**src/rtl/mult_pkg.sv**
```systemverilog
// Shared types and defaults for the round-robin multiplier arbiter.
// Holds the FSM state enum, default sizes and a width helper.
package mult_pkg;

    typedef enum logic [1:0] {
        IDLE = 2'd0,
        RUN  = 2'd1,
        DONE = 2'd2
    } state_t;

    localparam int DEF_N    = 16;
    localparam int DEF_NREQ = 4;

    // ceil(log2(v)), never less than 1 so index ports stay legal
    function automatic int clog2(input int v);
        int r;
        r = 0;
        for (int i = 0; i < 31; i++) begin
            if ((1 << i) < v) r = i + 1;
        end
        return (r < 1) ? 1 : r;
    endfunction

    localparam int DEF_IDW = clog2(DEF_NREQ);

endpackage

```
**src/rtl/mult_core.sv**
```systemverilog
// Sequential shift-add multiplier datapath, one partial product per step.
// load captures operands and clears the accumulator; done flags the last step.
module mult_core
    import mult_pkg::*;
#(
    parameter int N = DEF_N
) (
    input  logic           clk,
    input  logic           rst_n,
    input  logic           load,
    input  logic           step,
    input  logic [N-1:0]   a,
    input  logic [N-1:0]   b,
    output logic [2*N-1:0] acc,
    output logic           done
);

    localparam int CW = clog2(N);

    logic [N-1:0]   r_a;
    logic [N-1:0]   r_b;
    logic [CW-1:0]  r_cnt;
    logic [2*N-1:0] r_acc;
    logic [2*N-1:0] w_addend;
    logic           w_last;

    // A shifted to the current bit position at full product width
    assign w_addend = {{N{1'b0}}, r_a} << r_cnt;
    assign w_last   = (r_cnt == CW'(N - 1));
    assign done     = step && w_last;
    assign acc      = r_acc;

    // Operand capture and one conditional add per step
    always_ff @(posedge clk or negedge rst_n) begin
        if (!rst_n) begin
            r_a   <= '0;
            r_b   <= '0;
            r_cnt <= '0;
            r_acc <= '0;
        end else if (load) begin
            r_a   <= a;
            r_b   <= b;
            r_cnt <= '0;
            r_acc <= '0;
        end else if (step) begin
            if (r_b[r_cnt]) r_acc <= r_acc + w_addend;
            r_cnt <= w_last ? '0 : r_cnt + 1'b1;
        end
    end

endmodule

```
**src/rtl/mult_arbiter.sv**
```systemverilog
// Round-robin front end sharing one shift-add multiplier among NREQ requesters.
// Define MULT_ARB_ZERO_SKIP_EN to bypass the RUN phase for zero operands.
module mult_arbiter
    import mult_pkg::*;
#(
    parameter  int N    = DEF_N,
    parameter  int NREQ = DEF_NREQ,
    localparam int IDW  = clog2(NREQ)
) (
    input  logic              clk,
    input  logic              rst_n,
    input  logic [NREQ-1:0]   req_valid,
    output logic [NREQ-1:0]   req_ready,
    input  logic [NREQ*N-1:0] req_a,
    input  logic [NREQ*N-1:0] req_b,
    output logic              rsp_valid,
    input  logic              rsp_ready,
    output logic [IDW-1:0]    rsp_id,
    output logic [2*N-1:0]    rsp_q,
    output logic              busy
);

    state_t           r_state;
    logic [IDW-1:0]   r_ptr;
    logic [IDW-1:0]   r_gid;
    logic [IDW-1:0]   r_rsp_id;
    logic             r_rsp_valid;

    logic             w_found;
    logic [IDW-1:0]   w_gnt;
    logic             w_take;
    logic [N-1:0]     w_a;
    logic [N-1:0]     w_b;
    logic             w_zero;
    logic             w_step;
    logic             w_done;
    logic [2*N-1:0]   w_acc;
    logic [IDW-1:0]   w_ptr_nxt;

    // First valid requester at or after the pointer, wrapping to 0
    always_comb begin
        int v_idx;
        w_found = 1'b0;
        w_gnt   = '0;
        v_idx   = 0;
        for (int i = 0; i < NREQ; i++) begin
            v_idx = int'(r_ptr) + i;
            if (v_idx >= NREQ) v_idx = v_idx - NREQ;
            if (!w_found && req_valid[v_idx]) begin
                w_found = 1'b1;
                w_gnt   = IDW'(v_idx);
            end
        end
    end

    assign w_take    = rst_n && (r_state == IDLE) && w_found;
    assign req_ready = w_take ? (NREQ'(1) << w_gnt) : '0;
    assign w_a       = req_a[int'(w_gnt)*N +: N];
    assign w_b       = req_b[int'(w_gnt)*N +: N];
    assign w_step    = (r_state == RUN);
    assign w_ptr_nxt = (r_gid == IDW'(NREQ - 1)) ? '0 : r_gid + 1'b1;

`ifdef MULT_ARB_ZERO_SKIP_EN
    assign w_zero = (w_a == '0) || (w_b == '0);
`else
    assign w_zero = 1'b0;
`endif

    mult_core #(
        .N (N)
    ) u_core (
        .clk   (clk),
        .rst_n (rst_n),
        .load  (w_take),
        .step  (w_step),
        .a     (w_a),
        .b     (w_b),
        .acc   (w_acc),
        .done  (w_done)
    );

    assign rsp_valid = r_rsp_valid;
    assign rsp_id    = r_rsp_id;
    assign rsp_q     = w_acc;
    assign busy      = (r_state != IDLE);

    // Control FSM: grant, run N steps, hold result until consumed
    always_ff @(posedge clk or negedge rst_n) begin
        if (!rst_n) begin
            r_state     <= IDLE;
            r_ptr       <= '0;
            r_gid       <= '0;
            r_rsp_id    <= '0;
            r_rsp_valid <= 1'b0;
        end else begin
            unique case (r_state)
                IDLE: begin
                    if (w_found) begin
                        r_gid <= w_gnt;
                        if (w_zero) begin
                            r_state     <= DONE;
                            r_rsp_valid <= 1'b1;
                            r_rsp_id    <= w_gnt;
                        end else begin
                            r_state <= RUN;
                        end
                    end
                end
                RUN: begin
                    if (w_done) begin
                        r_state     <= DONE;
                        r_rsp_valid <= 1'b1;
                        r_rsp_id    <= r_gid;
                    end
                end
                DONE: begin
                    if (rsp_ready) begin
                        r_state     <= IDLE;
                        r_rsp_valid <= 1'b0;
                        r_ptr       <= w_ptr_nxt;
                    end
                end
                default: begin
                    r_state <= IDLE;
                end
            endcase
        end
    end

endmodule

```
**config.mk**
```make
export PLATFORM = asap7
export DESIGN_NAME = mult_arbiter
export DESIGN_NICKNAME = d
export VERILOG_FILES = /design/src/rtl/mult_pkg.sv /design/src/rtl/mult_core.sv /design/src/rtl/mult_arbiter.sv
export SDC_FILE = /design/constraint.sdc
export NUM_CORES = 1
export LEC_CHECK = 0
export ABC_AREA = 1
export BUFFER_PORTS_ARGS = -buffer_cell BUFx2_ASAP7_75t_R
export CELL_PAD_IN_SITES_DETAIL_PLACEMENT = 0
export CELL_PAD_IN_SITES_GLOBAL_PLACEMENT = 1
export CORE_UTILIZATION = 30
export CORNER = TC
export CTS_CLUSTER_DIAMETER = 25
export CTS_CLUSTER_SIZE = 14
export DETAILED_ROUTE_END_ITERATION = 7
export HOLD_SLACK_MARGIN = 15.0
export PLACE_DENSITY_LB_ADDON = 0.2
export REMOVE_ABC_BUFFERS = 1
export SLEW_MARGIN = 20
export SYNTH_ARGS = -nofsm -noshare
export SYNTH_HDL_FRONTEND = slang
export SYNTH_SLANG_ARGS = --single-unit
```
**constraint.sdc**
```tcl
# times in ps, capacitances in fF
create_clock -name clk -period 600 [get_ports clk]
set_input_delay 60 -clock clk [delete_from_list [all_inputs] [get_ports clk]]
set_output_delay 60 -clock clk [all_outputs]
set_load 2 [all_outputs]
```
# Word-level counts from Yosys, hierarchy flattened
# Index checks and enable logic that the tools add are counted.
# totals
output_inout_bits,40
elab_cells,100
mem_bits_rw,0
mem_bits_ro,0
ff_bits,77
inputBits,135
latchBits,0
memories,0
# classes
eq_ne,7
mux,41
shift,4
div,0
bitwise,0
n_lt_le_gt_ge,9
mul,0
n_reduce_logical,20
n_addsub,10
# op_table
operator,count
$mux W32,7
$lt A32 B4 Y1 const B,4
$shiftx A64 B7 Y16,2
$add A32 B32 Y32,1
$shl A16 B4 Y32,1
$mux W2,8
$mux W4,4
$mux W1,15
$sub A3 B3 Y4 const B,3
$ge A3 B3 Y1 const B,3
$bmux W1 S2,4
$reduce_and A2 Y1,4
$reduce_bool A2 Y1,4
$add A2 B2 Y3 const B,2
$logic_and A1 B1 Y1,6
$ne A2 B2 Y1 const B,3
$pmux W2 S3,1
$reduce_and A3 Y1,2
$lt A4 B5 Y1 const B,1
$add A4 B1 Y4 const B,1
$bmux W1 S4,1
$eq A2 B2 Y1 const B,2
$eq A4 B4 Y1 const B,1
$shl A1 B2 Y4 const A,1
8 further kinds,10

# Depth between registers and ports, before layout
# Gate-level depths: netlist of the first run.
# logic_depth
depth_word,18
mapped_depth,18
mapped_depth_nobuf,16

# By module
# A second synthesis of the first run with hierarchy kept.
# hier_totals
hier_cells,1742
hier_area_um2,191.567
# modules_own_cells
mod,area_per_inst_um2,cells_per_inst,n_inst,seq_area_each_um2
mult_core,142.986,1251,1,25.777
mult_arbiter,48.581,491,1,3.412

# Worst setup path before layout of the first run
# OpenSTA, ideal clock, no wires.
# synth_path
path_type,reg2reg
start,reg u_core.r_cnt[0]
end,"reg u_core.r_acc[26], in the netlist u_core.acc[26]"
n_path_buf,2
required_ps,576.7
stages_incl_launch_ff,18
setup_ps,23.3
arrival_ps,402.4
slack_ps,174.3
synth_period_minus_slack_ps,425.7
cell_sequence,DFFASRHQNx1 > INVx2 > BUFx12f > BUFx12f > NAND2x1 > AOI21x1 > OAI21x1 > AOI21x1 > OAI21x1 > NAND2x1 > NOR2x1 > NAND2x1 > NOR2x1 > AND2x2 > NAND2x1 > NAND2x1 > AND2x2 > OAI21x1
# synth_via
elab_chain_len,5
elab_cells_between_ends,9
cone_classes,add/sub (1); shift (1); mux (5); reduce/logical (2)
# synth_lines
element,line,text
"start, declared",mult_core.sv:22,logic [CW-1:0] r_cnt;
"start signal, assigned",mult_core.sv:47,r_cnt <= w_last ? '0 : r_cnt + 1'b1;
$shl A16 B4 Y32,mult_core.sv:28,"assign w_addend = {{N{1'b0}}, r_a} << r_cnt;"
$add A32 B32 Y32,mult_core.sv:46,if (r_b[r_cnt]) r_acc <= r_acc + w_addend;
$mux W32,mult_core.sv:46,
$mux W32,mult_core.sv:45,end else if (step) begin
$mux W32,mult_core.sv:40,end else if (load) begin
"end signal, assigned",mult_core.sv:46,
"end, declared",mult_core.sv:23,logic [2*N-1:0] r_acc;
# Parallel ways exist; a longest one is shown, timed or not. The select of a mux whose other input is x is not followed.
# A chain may end at the register's enable or synchronous reset.

# Final worst setup path of the first run
# layout_path
start,reg u_core.r_cnt[0]
end,"reg u_core.r_acc[31], in the netlist u_core.acc[31]"
# Same word-level chain as after synthesis.

==> impl_summary.md, run 1 <==
Synthesis
Of all flip-flops after synthesis, the portion carrying an async set or reset was 100%. The portion of synthesized cell area occupied by the leading cell type is 17.1%. The most instantiated flip-flop cell in the synthesis netlist is DFFASRHQNx1_ASAP7_75t_R. The post-synthesis average cell area is 0.111 um^2. For this run, the number of Yosys warnings is 1. Synthesis instantiated 39 different standard cells from the library. The gate count of the mapped netlist is 1,638. The largest area contributor in the netlist is OAI21x1_ASAP7_75t_R. The total standard cell area after synthesis is 182 um^2. Sorting the synthesized cells by area gives the leading types as OAI21x1_ASAP7_75t_R 17%, AOI21x1_ASAP7_75t_R 16%, DFFASRHQNx1_ASAP7_75t_R 16%.

After synthesis the netlist holds a flip-flop and latch count of 77. For this run, the register share of the synthesized area comes to 16.1%.

Drt
The total length of routed wires is 5560 um. The via count is 14,872. Dividing the detail-routed wire length by the instance count gives 2.74 um. The detail route stage leaves a number of antenna-violating nets equal to 0. The first TritonRoute pass finished after 4 iterations. The detailed-route vias per instance is 7.33.

The post-route DRC violation count is 0. The initial detailed-routing violation count is 216.

Global routing
Summed over all layers, the global routing overflow is 0. The via count of the first global-routing pass is 13,589. Global routing used 9.51% of the available tracks across all layers. The pin count of the biggest net entering global routing is 75. The first-pass GRT wire length is 8170 um.

Status
The run finished with clean final reports.

Placement
The half-perimeter wire length after detailed placement is 4630 um. At the end of routability-driven placement, the weighted congestion stood at 0.587. Buffers placed on the I/O ports in this run total 174.

STA
The final clock skew is 5.88 ps. The final period utilization is 98.9%. The worst pin sits at a relative slew slack of 6.34%. For this run, the top clock speed supported by timing is 1690 MHz. The setup TNS after final layout is 0 ps.

The number of hold violations in the final report is 0. Setup violations remaining at the end of the flow were counted as 0. Setup repair after global routing left no endpoint under its margin. At the pin with the least slew margin, the transition time is 300 ps.

The minimum period implied by the final worst setup slack is 593 ps. The final number of max-transition violations is 0.

Layout
The share of post-route cells with drive strength above 1 is 25.7%. The footprint of the flip-flops and latches is 29.2 um^2. In the final design database the tool counted 1,980 nets. The post-synthesis to final-layout area growth is 10.4%. The leading cell type in the layout, fill and taps excluded is OAI21x1_ASAP7_75t_R. The number of fillers in the final layout is 3,120. Leaving out fill and tap cells, the most frequent cells in the layout are 266 x OAI21x1_ASAP7_75t_R, 256 x AOI21x1_ASAP7_75t_R, 193 x NOR2x1_ASAP7_75t_R. In the final layout, the multi-input gates occupy 135 um^2.

The count of inserted antenna diode cells is 0.

Worst setup path
The category of the worst setup path capture point is a flop. Along the worst path, the maximum fanout reaches 74. The worst path required time is 641 ps. The launching element type of the critical path is a flop. The beginning of the critical path is u_core.r_cnt[0]. Data on the critical path arrives at its endpoint at 634 ps. The category of the most critical setup path is flop to flop. The reg-to-reg critical path startpoint is u_core.r_cnt[0].

Floorplanning
The floorplan step defined a core boundary enclosing 597 um^2. The area of the die is 709 um^2. The die boundary width is 26.6 um. Pin placement for this block handled 175 I/O pins. The initial utilization of the core area, before any placement, comes to 30.5%. From bottom edge to top edge, the die measures 26.6 um. The floorplan row count is 90.

Hold path
The path class of the tightest hold or removal check is primary input to flop. The worst hold path begins at req_a[62].

Clocking
The later pin in the worst-skew pair is clocked with a latency of 62 ps. The clock tree from TritonCTS is built. In this run the clock root is driven by a BUFx8_ASAP7_75t_R. For this design, the sink count on the clock tree is 77. The number of setup buffers added after CTS is 0.

The maximum number of buffers from clock root to sink is 2. The total clock buffers created by CTS is 9. The number of H-tree branching levels is 3. After clock tree synthesis, the clock-pin slew on the worst setup and hold paths is 21 ps.

Job
The reported max-cap violation count is 0.
path summary, 6_finish.rpt:
check,end,slack [ps],cells past startpoint
setup reg to reg,u_core.acc[31],7,17
min in group asynchronous,u_core.acc[6],23,2
hold / removal,u_core.r_a[14],21,3
setup / recovery,u_core.acc[31],7,17
hold reg to reg,u_core.acc[7],63,1
max in group asynchronous,u_core.acc[10],463,3
flip-flops by register name (all words and copies together), names as in the netlist:
| signal | flops |
|---|---|
| r_ptr | 2 |
| u_core.r_cnt | 4 |
| r_state | 2 |
| r_gid | 2 |
| u_core.r_b | 16 |
| rsp_valid | 1 |
| u_core.acc | 32 |
| u_core.r_a | 16 |
| rsp_id | 2 |
area by class of cell:
type	count	area share, %
repair buffers	217	8.49
inverters	190	4.26
tie cells	77	1.68
multi-input cells	1273	67.0
well taps	180	2.62
clock buffers	9	0.785
flip-flops and latches	77	14.5
clock inverters	7	0.610
routing by layer:
metal  vias to the layer above  global-route usage [%]  routed length (um)
M2                        8383                    23.5                2440
M6                           0                       0                   0
M3                         622                    18.7                2650
M1                        5771                       -                   -
M4                          94                    2.22                 352
M7                           -                       0                   0
M5                           2                    1.80                 119
metrics by stage:
| step | hold slack (ps) | setup WS [ps] | instance area (um^2) | util [%] | std cells |
|---|---|---|---|---|---|
| final | 21.3 | 6.70 | 201 | 33.6 | 2030 |
| after global routing | 15.2 | 0.313 | 201 | 33.6 | 2030 |
| after CTS | 16.1 | 30.4 | 200 | 33.6 | 2029 |
| after detailed placement | 64.2 | 71.5 | 197 | 33.0 | 2007 |
| after global placement | 64.0 | 80.7 | 197 | 33.0 | 2007 |
| after floorplan | 38.8 | -641 | 175 | - | 1617 |
Yosys cell counts, drive strengths merged, types with 8 or more instances:
| cell type | n |
|---|---|
| OAI21 | 266 |
| AOI21 | 256 |
| NOR2 | 208 |
| INV | 190 |
| NAND2 | 176 |
| AND2 | 98 |
| BUF | 97 |
| DFFASRHQN | 77 |
| OA21 | 71 |
| AND3 | 59 |
| AO21 | 37 |
| XOR2 | 27 |
| NAND3 | 22 |
| AOI22 | 9 |
| AO32 | 8 |
| OR3 | 8 |
cells by family after synthesis:
family | synth area share (%)
AO/OA/AOI/OAI | 41.8
AND/OR/NAND/NOR | 29.5
buffers and inverters | 10.1
flip-flops | 16.1
XOR/XNOR | 2.47
other | 0.0241
worst max-delay path, stage by stage (launching register included):
cell and delay (ps):
DFFASRHQNx1_ASAP7_75t_R 70, BUFx10_ASAP7_75t_R 39, NOR2x2_ASAP7_75t_R 34, INVx1_ASAP7_75t_R 16, AOI21x1_ASAP7_75t_R 35, NOR2x1_ASAP7_75t_R 36
INVx1_ASAP7_75t_R 26, AOI21x1_ASAP7_75t_R 20, OAI21x1_ASAP7_75t_R 27, NAND2x1_ASAP7_75t_R 21, NOR2x1_ASAP7_75t_R 28, NAND2x1_ASAP7_75t_R 15
NOR2x1_ASAP7_75t_R 13, NAND2x1_ASAP7_75t_R 15, AOI21x1_ASAP7_75t_R 23, OAI21x1_ASAP7_75t_R 21, AND2x2_ASAP7_75t_R 28, NOR2x1_ASAP7_75t_R 11
what timing repair did:
item | CTS | global route
hold endpoints to repair | 15 | 1
endpoints found under the setup margin | 0 | 2
hold buffers | 6 | 1
gates resized for setup | 0 | 4
Power of run 1 is left out: the tool's default activity adds up to more than one toggle a clock period on the data nets, which glitch-free logic cannot reach.
==> run 2, diff against run 1 <==
--- a/config.mk
+++ b/config.mk
@@ -5,13 +5,12 @@
 export SDC_FILE = /design/constraint.sdc
 export NUM_CORES = 1
 export LEC_CHECK = 0
-export ABC_AREA = 1
 export BUFFER_PORTS_ARGS = -buffer_cell BUFx2_ASAP7_75t_R
 export CELL_PAD_IN_SITES_DETAIL_PLACEMENT = 0
 export CELL_PAD_IN_SITES_GLOBAL_PLACEMENT = 1
 export CORE_UTILIZATION = 30
 export CORNER = TC
-export CTS_CLUSTER_DIAMETER = 25
+export CTS_CLUSTER_DIAMETER = 50
 export CTS_CLUSTER_SIZE = 14
 export DETAILED_ROUTE_END_ITERATION = 7
 export HOLD_SLACK_MARGIN = 15.0
==> run 2 against run 1 <==
  * Critical path type unchanged
  * Routed wire length is 27% lower
  * Non-clock buffer count is 16 lower
  * Die area shrank 23%
==> impl_summary.md, run 2 <==
Layout
The flip-flop count of the largest register, all copies and words added is 32 (unchanged). The count of inserted antenna diode cells is 0 (unchanged). The share of post-route cells with drive strength above 1 was 44.8% (+19 points). The net count reported at finish is 1,477 (-25%). The post-synthesis to final-layout area growth is 14.3%. The library cells used most frequently in the layout, excluding fill and tap cells, are 174 x BUFx2_ASAP7_75t_R, 131 x AO21x1_ASAP7_75t_R, 111 x AND2x2_ASAP7_75t_R. The leading cell type in the layout, fill and taps excluded is BUFx2_ASAP7_75t_R.

STA
The final number of max-transition violations was 0 (unchanged). The setup violation total in the final timing report was 0 (unchanged). The final clock skew came to 4.91 ps (-0.972 ps). The final period utilization is 93.1% (-5.8 points). The final hold slack came to 25.1 ps (+3.80 ps). The slew at the pin with the worst max-slew slack is 168 ps (-132 ps). The number of hold violations in the final report came to 0 (unchanged).

The minimum period implied by the final worst setup slack is 558 ps (-34.9 ps). The fmax came to 1790 MHz (+6.3%). Setup repair after global routing left no endpoint under its margin. The relative slew slack is 47.5% (+41 points). The setup slack after layout is 41.6 ps (+34.9 ps).

Placement
The number of input and output port buffers inserted is 174 (unchanged). The final weighted congestion in routability-driven placement was 0.580 (-1.3%). The half-perimeter wire length after detailed placement is 3250 um (-30%). The pre-CTS setup slack is 50.6 ps (-21.0 ps).

Drt
The number of nets with antenna violations after routing is 0 (unchanged). The total length of routed wires is 4060 um (-27%). The routed length on M4 is 310 um (-12%).

The initial detailed-routing violation count came to 213 (-1.4%). The detailed-routed wire length on M3 is 1870 um (-29%). The via count is 11,626 (-22%). The post-route DRC violation count is 0 (unchanged).

The first-pass detailed-route iteration total is 4 (unchanged). The wire length the detailed router placed on M2 is 1770 um (-28%). The detailed-route vias per instance is 7.73 (+5.5%). The wire length per cell was 2.70 um (-1.5%).

Worst setup path
The kind of cell with the highest combined delay on the critical path is compound AO/OA/AOI/OAI gates. Traced cell by cell, the critical path runs through BUFx6f -> OA211x2 -> OA21x2 -> OR4x2 -> XNOR2x1 -> AOI21x1 -> AND4x1 -> AO221x1 -> AOI211x1 -> XNOR2x2 -> AND3x1 -> AO21x1. For this design, the slowest cell found on the critical path is OA211x2_ASAP7_75t_R. The launching element type of the critical path is a flop. The delay of the slowest cell on the worst path was 73 ps (+3 ps). The worst path arrival time is 599 ps (-35 ps). The number of buffer and inverter stages on the critical path came to 1 (-2). The category of the most critical setup path is flop to flop. The worst path required time is 641 ps (about the same).

The largest fanout of any net on the critical path came to 57 (-23%). The category of the worst setup path capture point is a flop.

Synthesis
The number of unique standard cell types used by synthesis is 49 (+26%). Sorting the synthesized cells by area gives the leading types as DFFASRHQNx1_ASAP7_75t_R 21%, AO21x1_ASAP7_75t_R 8.3%, AND2x2_ASAP7_75t_R 7.0%. Among all flip-flop cells after synthesis, the most frequent one is DFFASRHQNx1_ASAP7_75t_R.

The share of synthesized cell area in full adder, half adder and majority cells came to 1.52% (+1.5 points). The async set-or-reset flop fraction in the synthesized netlist is 100% (unchanged). The compound-cell area share of the yosys netlist came to 35.3% (-6.5 points). The cell with the most instances after synthesis is AO21x1_ASAP7_75t_R. By count the netlist is led by 131 x AO21x1_ASAP7_75t_R, 111 x AND2x2_ASAP7_75t_R, 82 x INVx1_ASAP7_75t_R. After synthesis, the largest family of logic cells by area is compound AO/OA/AOI/OAI gates. The post-synthesis simple-gate area fraction was 28.7% (-0.82 points). The count of state elements after synthesis came to 77 (unchanged).

The post-synthesis average cell area is 0.122 um^2 (+9.8%). The largest area contributor in the netlist is DFFASRHQNx1_ASAP7_75t_R. The sequential-to-total area share from yosys stat is 21.2% (+5.1 points).

The gate count of the mapped netlist is 1,130 (-31%). The number of synthesis warnings was 1 (unchanged). The total standard cell area after synthesis came to 138 um^2 (-24%). The portion of synthesized cell area occupied by the leading cell type is 21.2% (+4.1 points). The xor and xnor fraction of the mapped netlist area was 6.11% (+3.6 points).

Hold path
The worst hold path belongs to the class primary input to flop.

Clocking
The number of H-tree branching levels is 3 (unchanged). The number of sinks driven by the clock tree was 77 (unchanged). The later-pin clock latency in the skew report is 59 ps (-2 ps). The root buffer cell is BUFx8_ASAP7_75t_R. The clock-pin slew on the worst setup and hold paths is 17 ps (-3 ps). The total clock buffers created by CTS is 9 (unchanged). TritonCTS built the clock tree. The total of hold buffers inserted after clock tree synthesis is 0 (-6). The post-cts sizing count is 0 (unchanged). The maximum number of buffers from clock root to sink is 2 (unchanged). The total setup buffers inserted after CTS is 0 (unchanged).

Floorplanning
The floorplan row count came to 79 (-12%). The area of the die came to 549 um^2 (-23%). The placeable core area is 456 um^2 (-24%). The effective utilization at floorplan is 30.2% (-0.25 points). The vertical die dimension is 23.4 um (-12%). The die boundary width is 23.4 um (-12%). The count of boundary I/O pins is 175 (unchanged).

Job
The reported max-cap violation count was 0 (unchanged).

Global routing
The first-pass GRT wire length was 6100 um (-25%). The total global-route track usage is 8.76% (-0.75 points). The via count of the first global-routing pass is 10,531 (-23%). The pin count of the biggest net entering global routing came to 78 (+4.0%). The remaining global-route overflow came to 0 (unchanged).

Status
The flow ran to the end, and the final reports show no timing, DRC or antenna violations.
[run 2: changes by cell type after synthesis, moves of 17 or more]
cell,change
AO21x1_ASAP7_75t_R,+94
AO222x2_ASAP7_75t_R,+32
AOI21x1_ASAP7_75t_R,-236
INVx1_ASAP7_75t_R,-97
NAND2x1_ASAP7_75t_R,-112
NOR2x1_ASAP7_75t_R,-154
OA211x2_ASAP7_75t_R,+68
OA21x2_ASAP7_75t_R,-26
OAI21x1_ASAP7_75t_R,-233
OR2x2_ASAP7_75t_R,+24
OR3x1_ASAP7_75t_R,+39
XNOR2x2_ASAP7_75t_R,+36
XOR2x2_ASAP7_75t_R,-17
[run 2: worst min-delay path, delay by kind of cell]
kind | cells | cell delay (ps)
AND/OR/NAND/NOR | 2 | 23
buffers and inverters | 1 | 15
[run 2: kinds of logic (layout without fill, tap and decap cells)]
family,count (synthesis),in the layout
buffers and inverters,159,299
other,1,77
adder cells (fa/ha/maj),16,16
flip-flops,77,77
AND/OR/NAND/NOR,420,420
XOR/XNOR,52,52
AO/OA/AOI/OAI,405,405
[run 2: area by class of cell]
class                   instances  area (um^2)
inverters                      83         3.65
flip-flops and latches         77         29.2
well taps                     158         4.61
tie cells                      77         3.37
clock buffers                  11         1.98
fillers                      2344          299
repair buffers                201         15.6
clock inverters                 4        0.365
multi-input cells             893         98.7
[run 2: routing by layer]
metal	global-route usage, %	up-vias	share of wire (%)
M7	0	-	0
M6	0	0	0
M5	2.17	0	2.7
M4	3.01	97	7.6
M3	16.7	528	46
M2	20.9	6506	43
M1	-	4495	-
[run 2: final timing paths]
check | from | endpoint | slack (ps) | depth (start not counted)
worst max-delay path | u_core.r_cnt[0] | u_core.acc[27] | 42 | 12
worst max register to register | u_core.r_cnt[0] | u_core.acc[27] | 42 | 12
max in group asynchronous | rst_n | r_state[0] | 508 | 2
worst min-delay path | rsp_ready | r_state[1] | 25 | 3
min in group asynchronous | rst_n | u_core.r_a[1] | 34 | 2
worst min register to register | rsp_valid | rsp_valid | 58 | 1
[run 2: per-stage QoR]
stage	instances	setup TNS [ps]	instance area (um^2)	util [%]
6_report	1504	0	158	34.5
5_1_grt	1504	0	158	34.5
4_1_cts	1502	0	157	34.5
3_5_place_dp	1487	0	155	34.0
3_3_place_gp	1487	0	155	34.0
2_1_floorplan	1130	-4871	135	-
Power of run 2 is left out for the same reason.
==> run 3, diff against run 2 <==
==> constraint.sdc (replaced) <==
# times in ps, capacitances in fF
create_clock -name clk -period 600 [get_ports clk]
set_input_delay 60 -clock clk [delete_from_list [all_inputs] [get_ports clk]]
set_output_delay 60 -clock clk [all_outputs]
set_load 10 [all_outputs]
==> run 3 against run 2 <==
  * Final area decreased by 0.38%
  * Cell count about the same
  * First-iteration DRC count increased by 0.47%
  * Non-clock buffer count down 2
  * Critical path type unchanged
  * Largest cell class unchanged
  * Highest routed layer unchanged
==> impl_summary.md, run 3 (synthesized netlist as in run 2, its figures left out) <==
Clocking
The number of H-tree branching levels is 3 (unchanged). The later-pin clock latency in the skew report is 59 ps (about the same). The cell sitting at the root of the clock tree is a BUFx8_ASAP7_75t_R. The clock-pin slew on the worst setup and hold paths was 18 ps (about the same). The post-cts sizing count is 0 (unchanged). The number of sinks driven by the clock tree is 77 (unchanged).

The total setup buffers inserted after CTS is 0 (unchanged). TritonCTS built the clock tree. The total of hold buffers inserted after clock tree synthesis is 0 (unchanged).

The maximum number of buffers from clock root to sink came to 2 (unchanged). The total clock buffers created by CTS is 9 (unchanged).

Placement
The half-perimeter wire length after detailed placement is 3230 um (-0.43%). The post-placement cell count is 1,487 (unchanged). The final weighted congestion in routability-driven placement is 0.580 (about the same).

The number of input and output port buffers inserted is 174 (unchanged).

Floorplanning
The placeable core area is 456 um^2 (unchanged). The vertical die dimension is 23.4 um (unchanged). The floorplan row count was 79 (unchanged). The count of boundary I/O pins is 175 (unchanged). The die boundary width is 23.4 um (unchanged). The effective utilization at floorplan came to 30.2% (unchanged).

The area of the die is 549 um^2 (unchanged).

Worst setup path
The slowest stage of the critical path belongs to the cell OA211x2_ASAP7_75t_R. The worst path arrival time is 599 ps (about the same). The category of the most critical setup path is flop to flop. The largest fanout of any net on the critical path is 19 (-67%). The launching element type of the critical path is a flop. The delay of the slowest cell on the worst path came to 72 ps (about the same).

The length in cells of the worst reg-to-reg path came to 12 (unchanged). The worst setup path is captured at a flop. Traced cell by cell, the critical path runs through INVx1 -> OA211x2 -> OR3x1 -> AO31x2 -> XNOR2x2 -> AND4x1 -> AND4x1 -> AO221x1 -> AOI211x1 -> XNOR2x2 -> AND3x1 -> AO21x1. The worst path required time is 640 ps (about the same).

Layout
The top cell types in the final layout, fill and taps aside, are 176 x BUFx2_ASAP7_75t_R, 131 x AO21x1_ASAP7_75t_R, 111 x AND2x2_ASAP7_75t_R. Relative to the synthesized area, the layout overhead comes to 13.9%. Leaving out fill and tap cells, the most frequent cell in the layout is BUFx2_ASAP7_75t_R.

The flip-flop count of the largest register, all copies and words added is 32 (unchanged). The number of standard cells in the layout, taps in and fillers out is 1,503 (-0.066%). The net count reported at finish is 1,475 (-0.14%). The count of inserted antenna diode cells is 0 (unchanged). The share of post-route cells with drive strength above 1 came to 44.8% (about the same).

STA
The relative slew slack is 48.5% (+1.0 points). The final number of max-transition violations was 0 (unchanged). The final period utilization is 93.2% (+0.094 points). The final clock skew is 4.72 ps (-0.192 ps). The setup violation total in the final timing report is 0 (unchanged).

The fmax is 1790 MHz (-0.10%). The number of hold violations in the final report is 0 (unchanged). Setup repair after global routing left no endpoint under its margin. The slew at the pin with the worst max-slew slack is 165 ps (-3.34 ps). The minimum period implied by the final worst setup slack is 559 ps (+0.564 ps).

Status
The run finished with clean final reports.

Global routing
The pin count of the biggest net entering global routing is 58 (-26%). The first-pass GRT wire length is 6080 um (-0.34%). The via count of the first global-routing pass is 10,504 (-0.26%). The remaining global-route overflow is 0 (unchanged). The total global-route track usage is 8.74% (-0.014 points).

Drt
The via count was 11,847 (+1.9%). The detailed-route vias per instance is 7.88 (+2.0%). The wire length per cell was 2.71 um (+0.56%). The number of nets with antenna violations after routing is 0 (unchanged).

The initial detailed-routing violation count came to 214 (+0.47%). The first-pass detailed-route iteration total is 4 (unchanged). The total length of routed wires is 4080 um (+0.49%). The post-route DRC violation count is 0 (unchanged).

Job
The reported max-cap violation count came to 0 (unchanged).

Hold path
The number of cells on the worst hold path was 3 (unchanged). The type of the tightest min-delay check is primary input to flop.
run 3: area by class of cell:
class | instances | area, um^2
Clock buffer | 11 | 1.72
Clock inverter | 5 | 0.437
Fill cell | 2317 | 299
Inverter | 83 | 3.65
Multi-Input combinational cell | 893 | 98.7
Sequential cell | 77 | 29.2
Tap cell | 158 | 4.61
Tie cell | 77 | 3.37
Timing Repair Buffer | 199 | 15.2
run 3: per-layer routing:
layer  track usage (%)  routed length [um]  up-vias
M1                   -                   -     4492
M2                20.7                1720     6637
M3                16.8                1900      623
M4                2.93                 341       95
M5                2.28                 112        0
M6                   0                   0        0
M7                   0                   0        -
run 3: stage by stage:
| step | area, um^2 | util (%) | setup TNS, ps | worst slack, ps | hold slack, ps |
|---|---|---|---|---|---|
| 2_1_floorplan | 135 | - | -4895 | -252 | 38.8 |
| 4_1_cts | 157 | 34.4 | 0 | 44.8 | 21.3 |
| 5_1_grt | 157 | 34.4 | 0 | 25.6 | 21.3 |
| 3_3_place_gp | 155 | 33.9 | 0 | 49.0 | 57.5 |
| 3_5_place_dp | 155 | 33.9 | 0 | 50.9 | 57.0 |
| 6_report | 157 | 34.4 | 0 | 41.1 | 25.0 |
run 3: critical path, delay by kind of cell, from the launching register on:
family / cells / cell delay [ps]
AO/OA/AOI/OAI: 5 / 189
AND/OR/NAND/NOR: 4 / 144
XOR/XNOR: 2 / 75
flip-flops: 1 / 63
buffers and inverters: 1 / 60
run 3: path summary, 6_finish.rpt:
kind,to,slack (ps),startpoint
max in group asynchronous,u_core.acc[0],429,rst_n
min in group asynchronous,u_core.acc[22],46,rst_n
hold reg to reg,rsp_valid,57,rsp_valid
setup / recovery,u_core.acc[27],41,u_core.r_cnt[3]
hold / removal,r_state[1],25,rsp_ready
setup reg to reg,u_core.acc[27],41,u_core.r_cnt[3]
Power of run 3 is left out for the same reason.
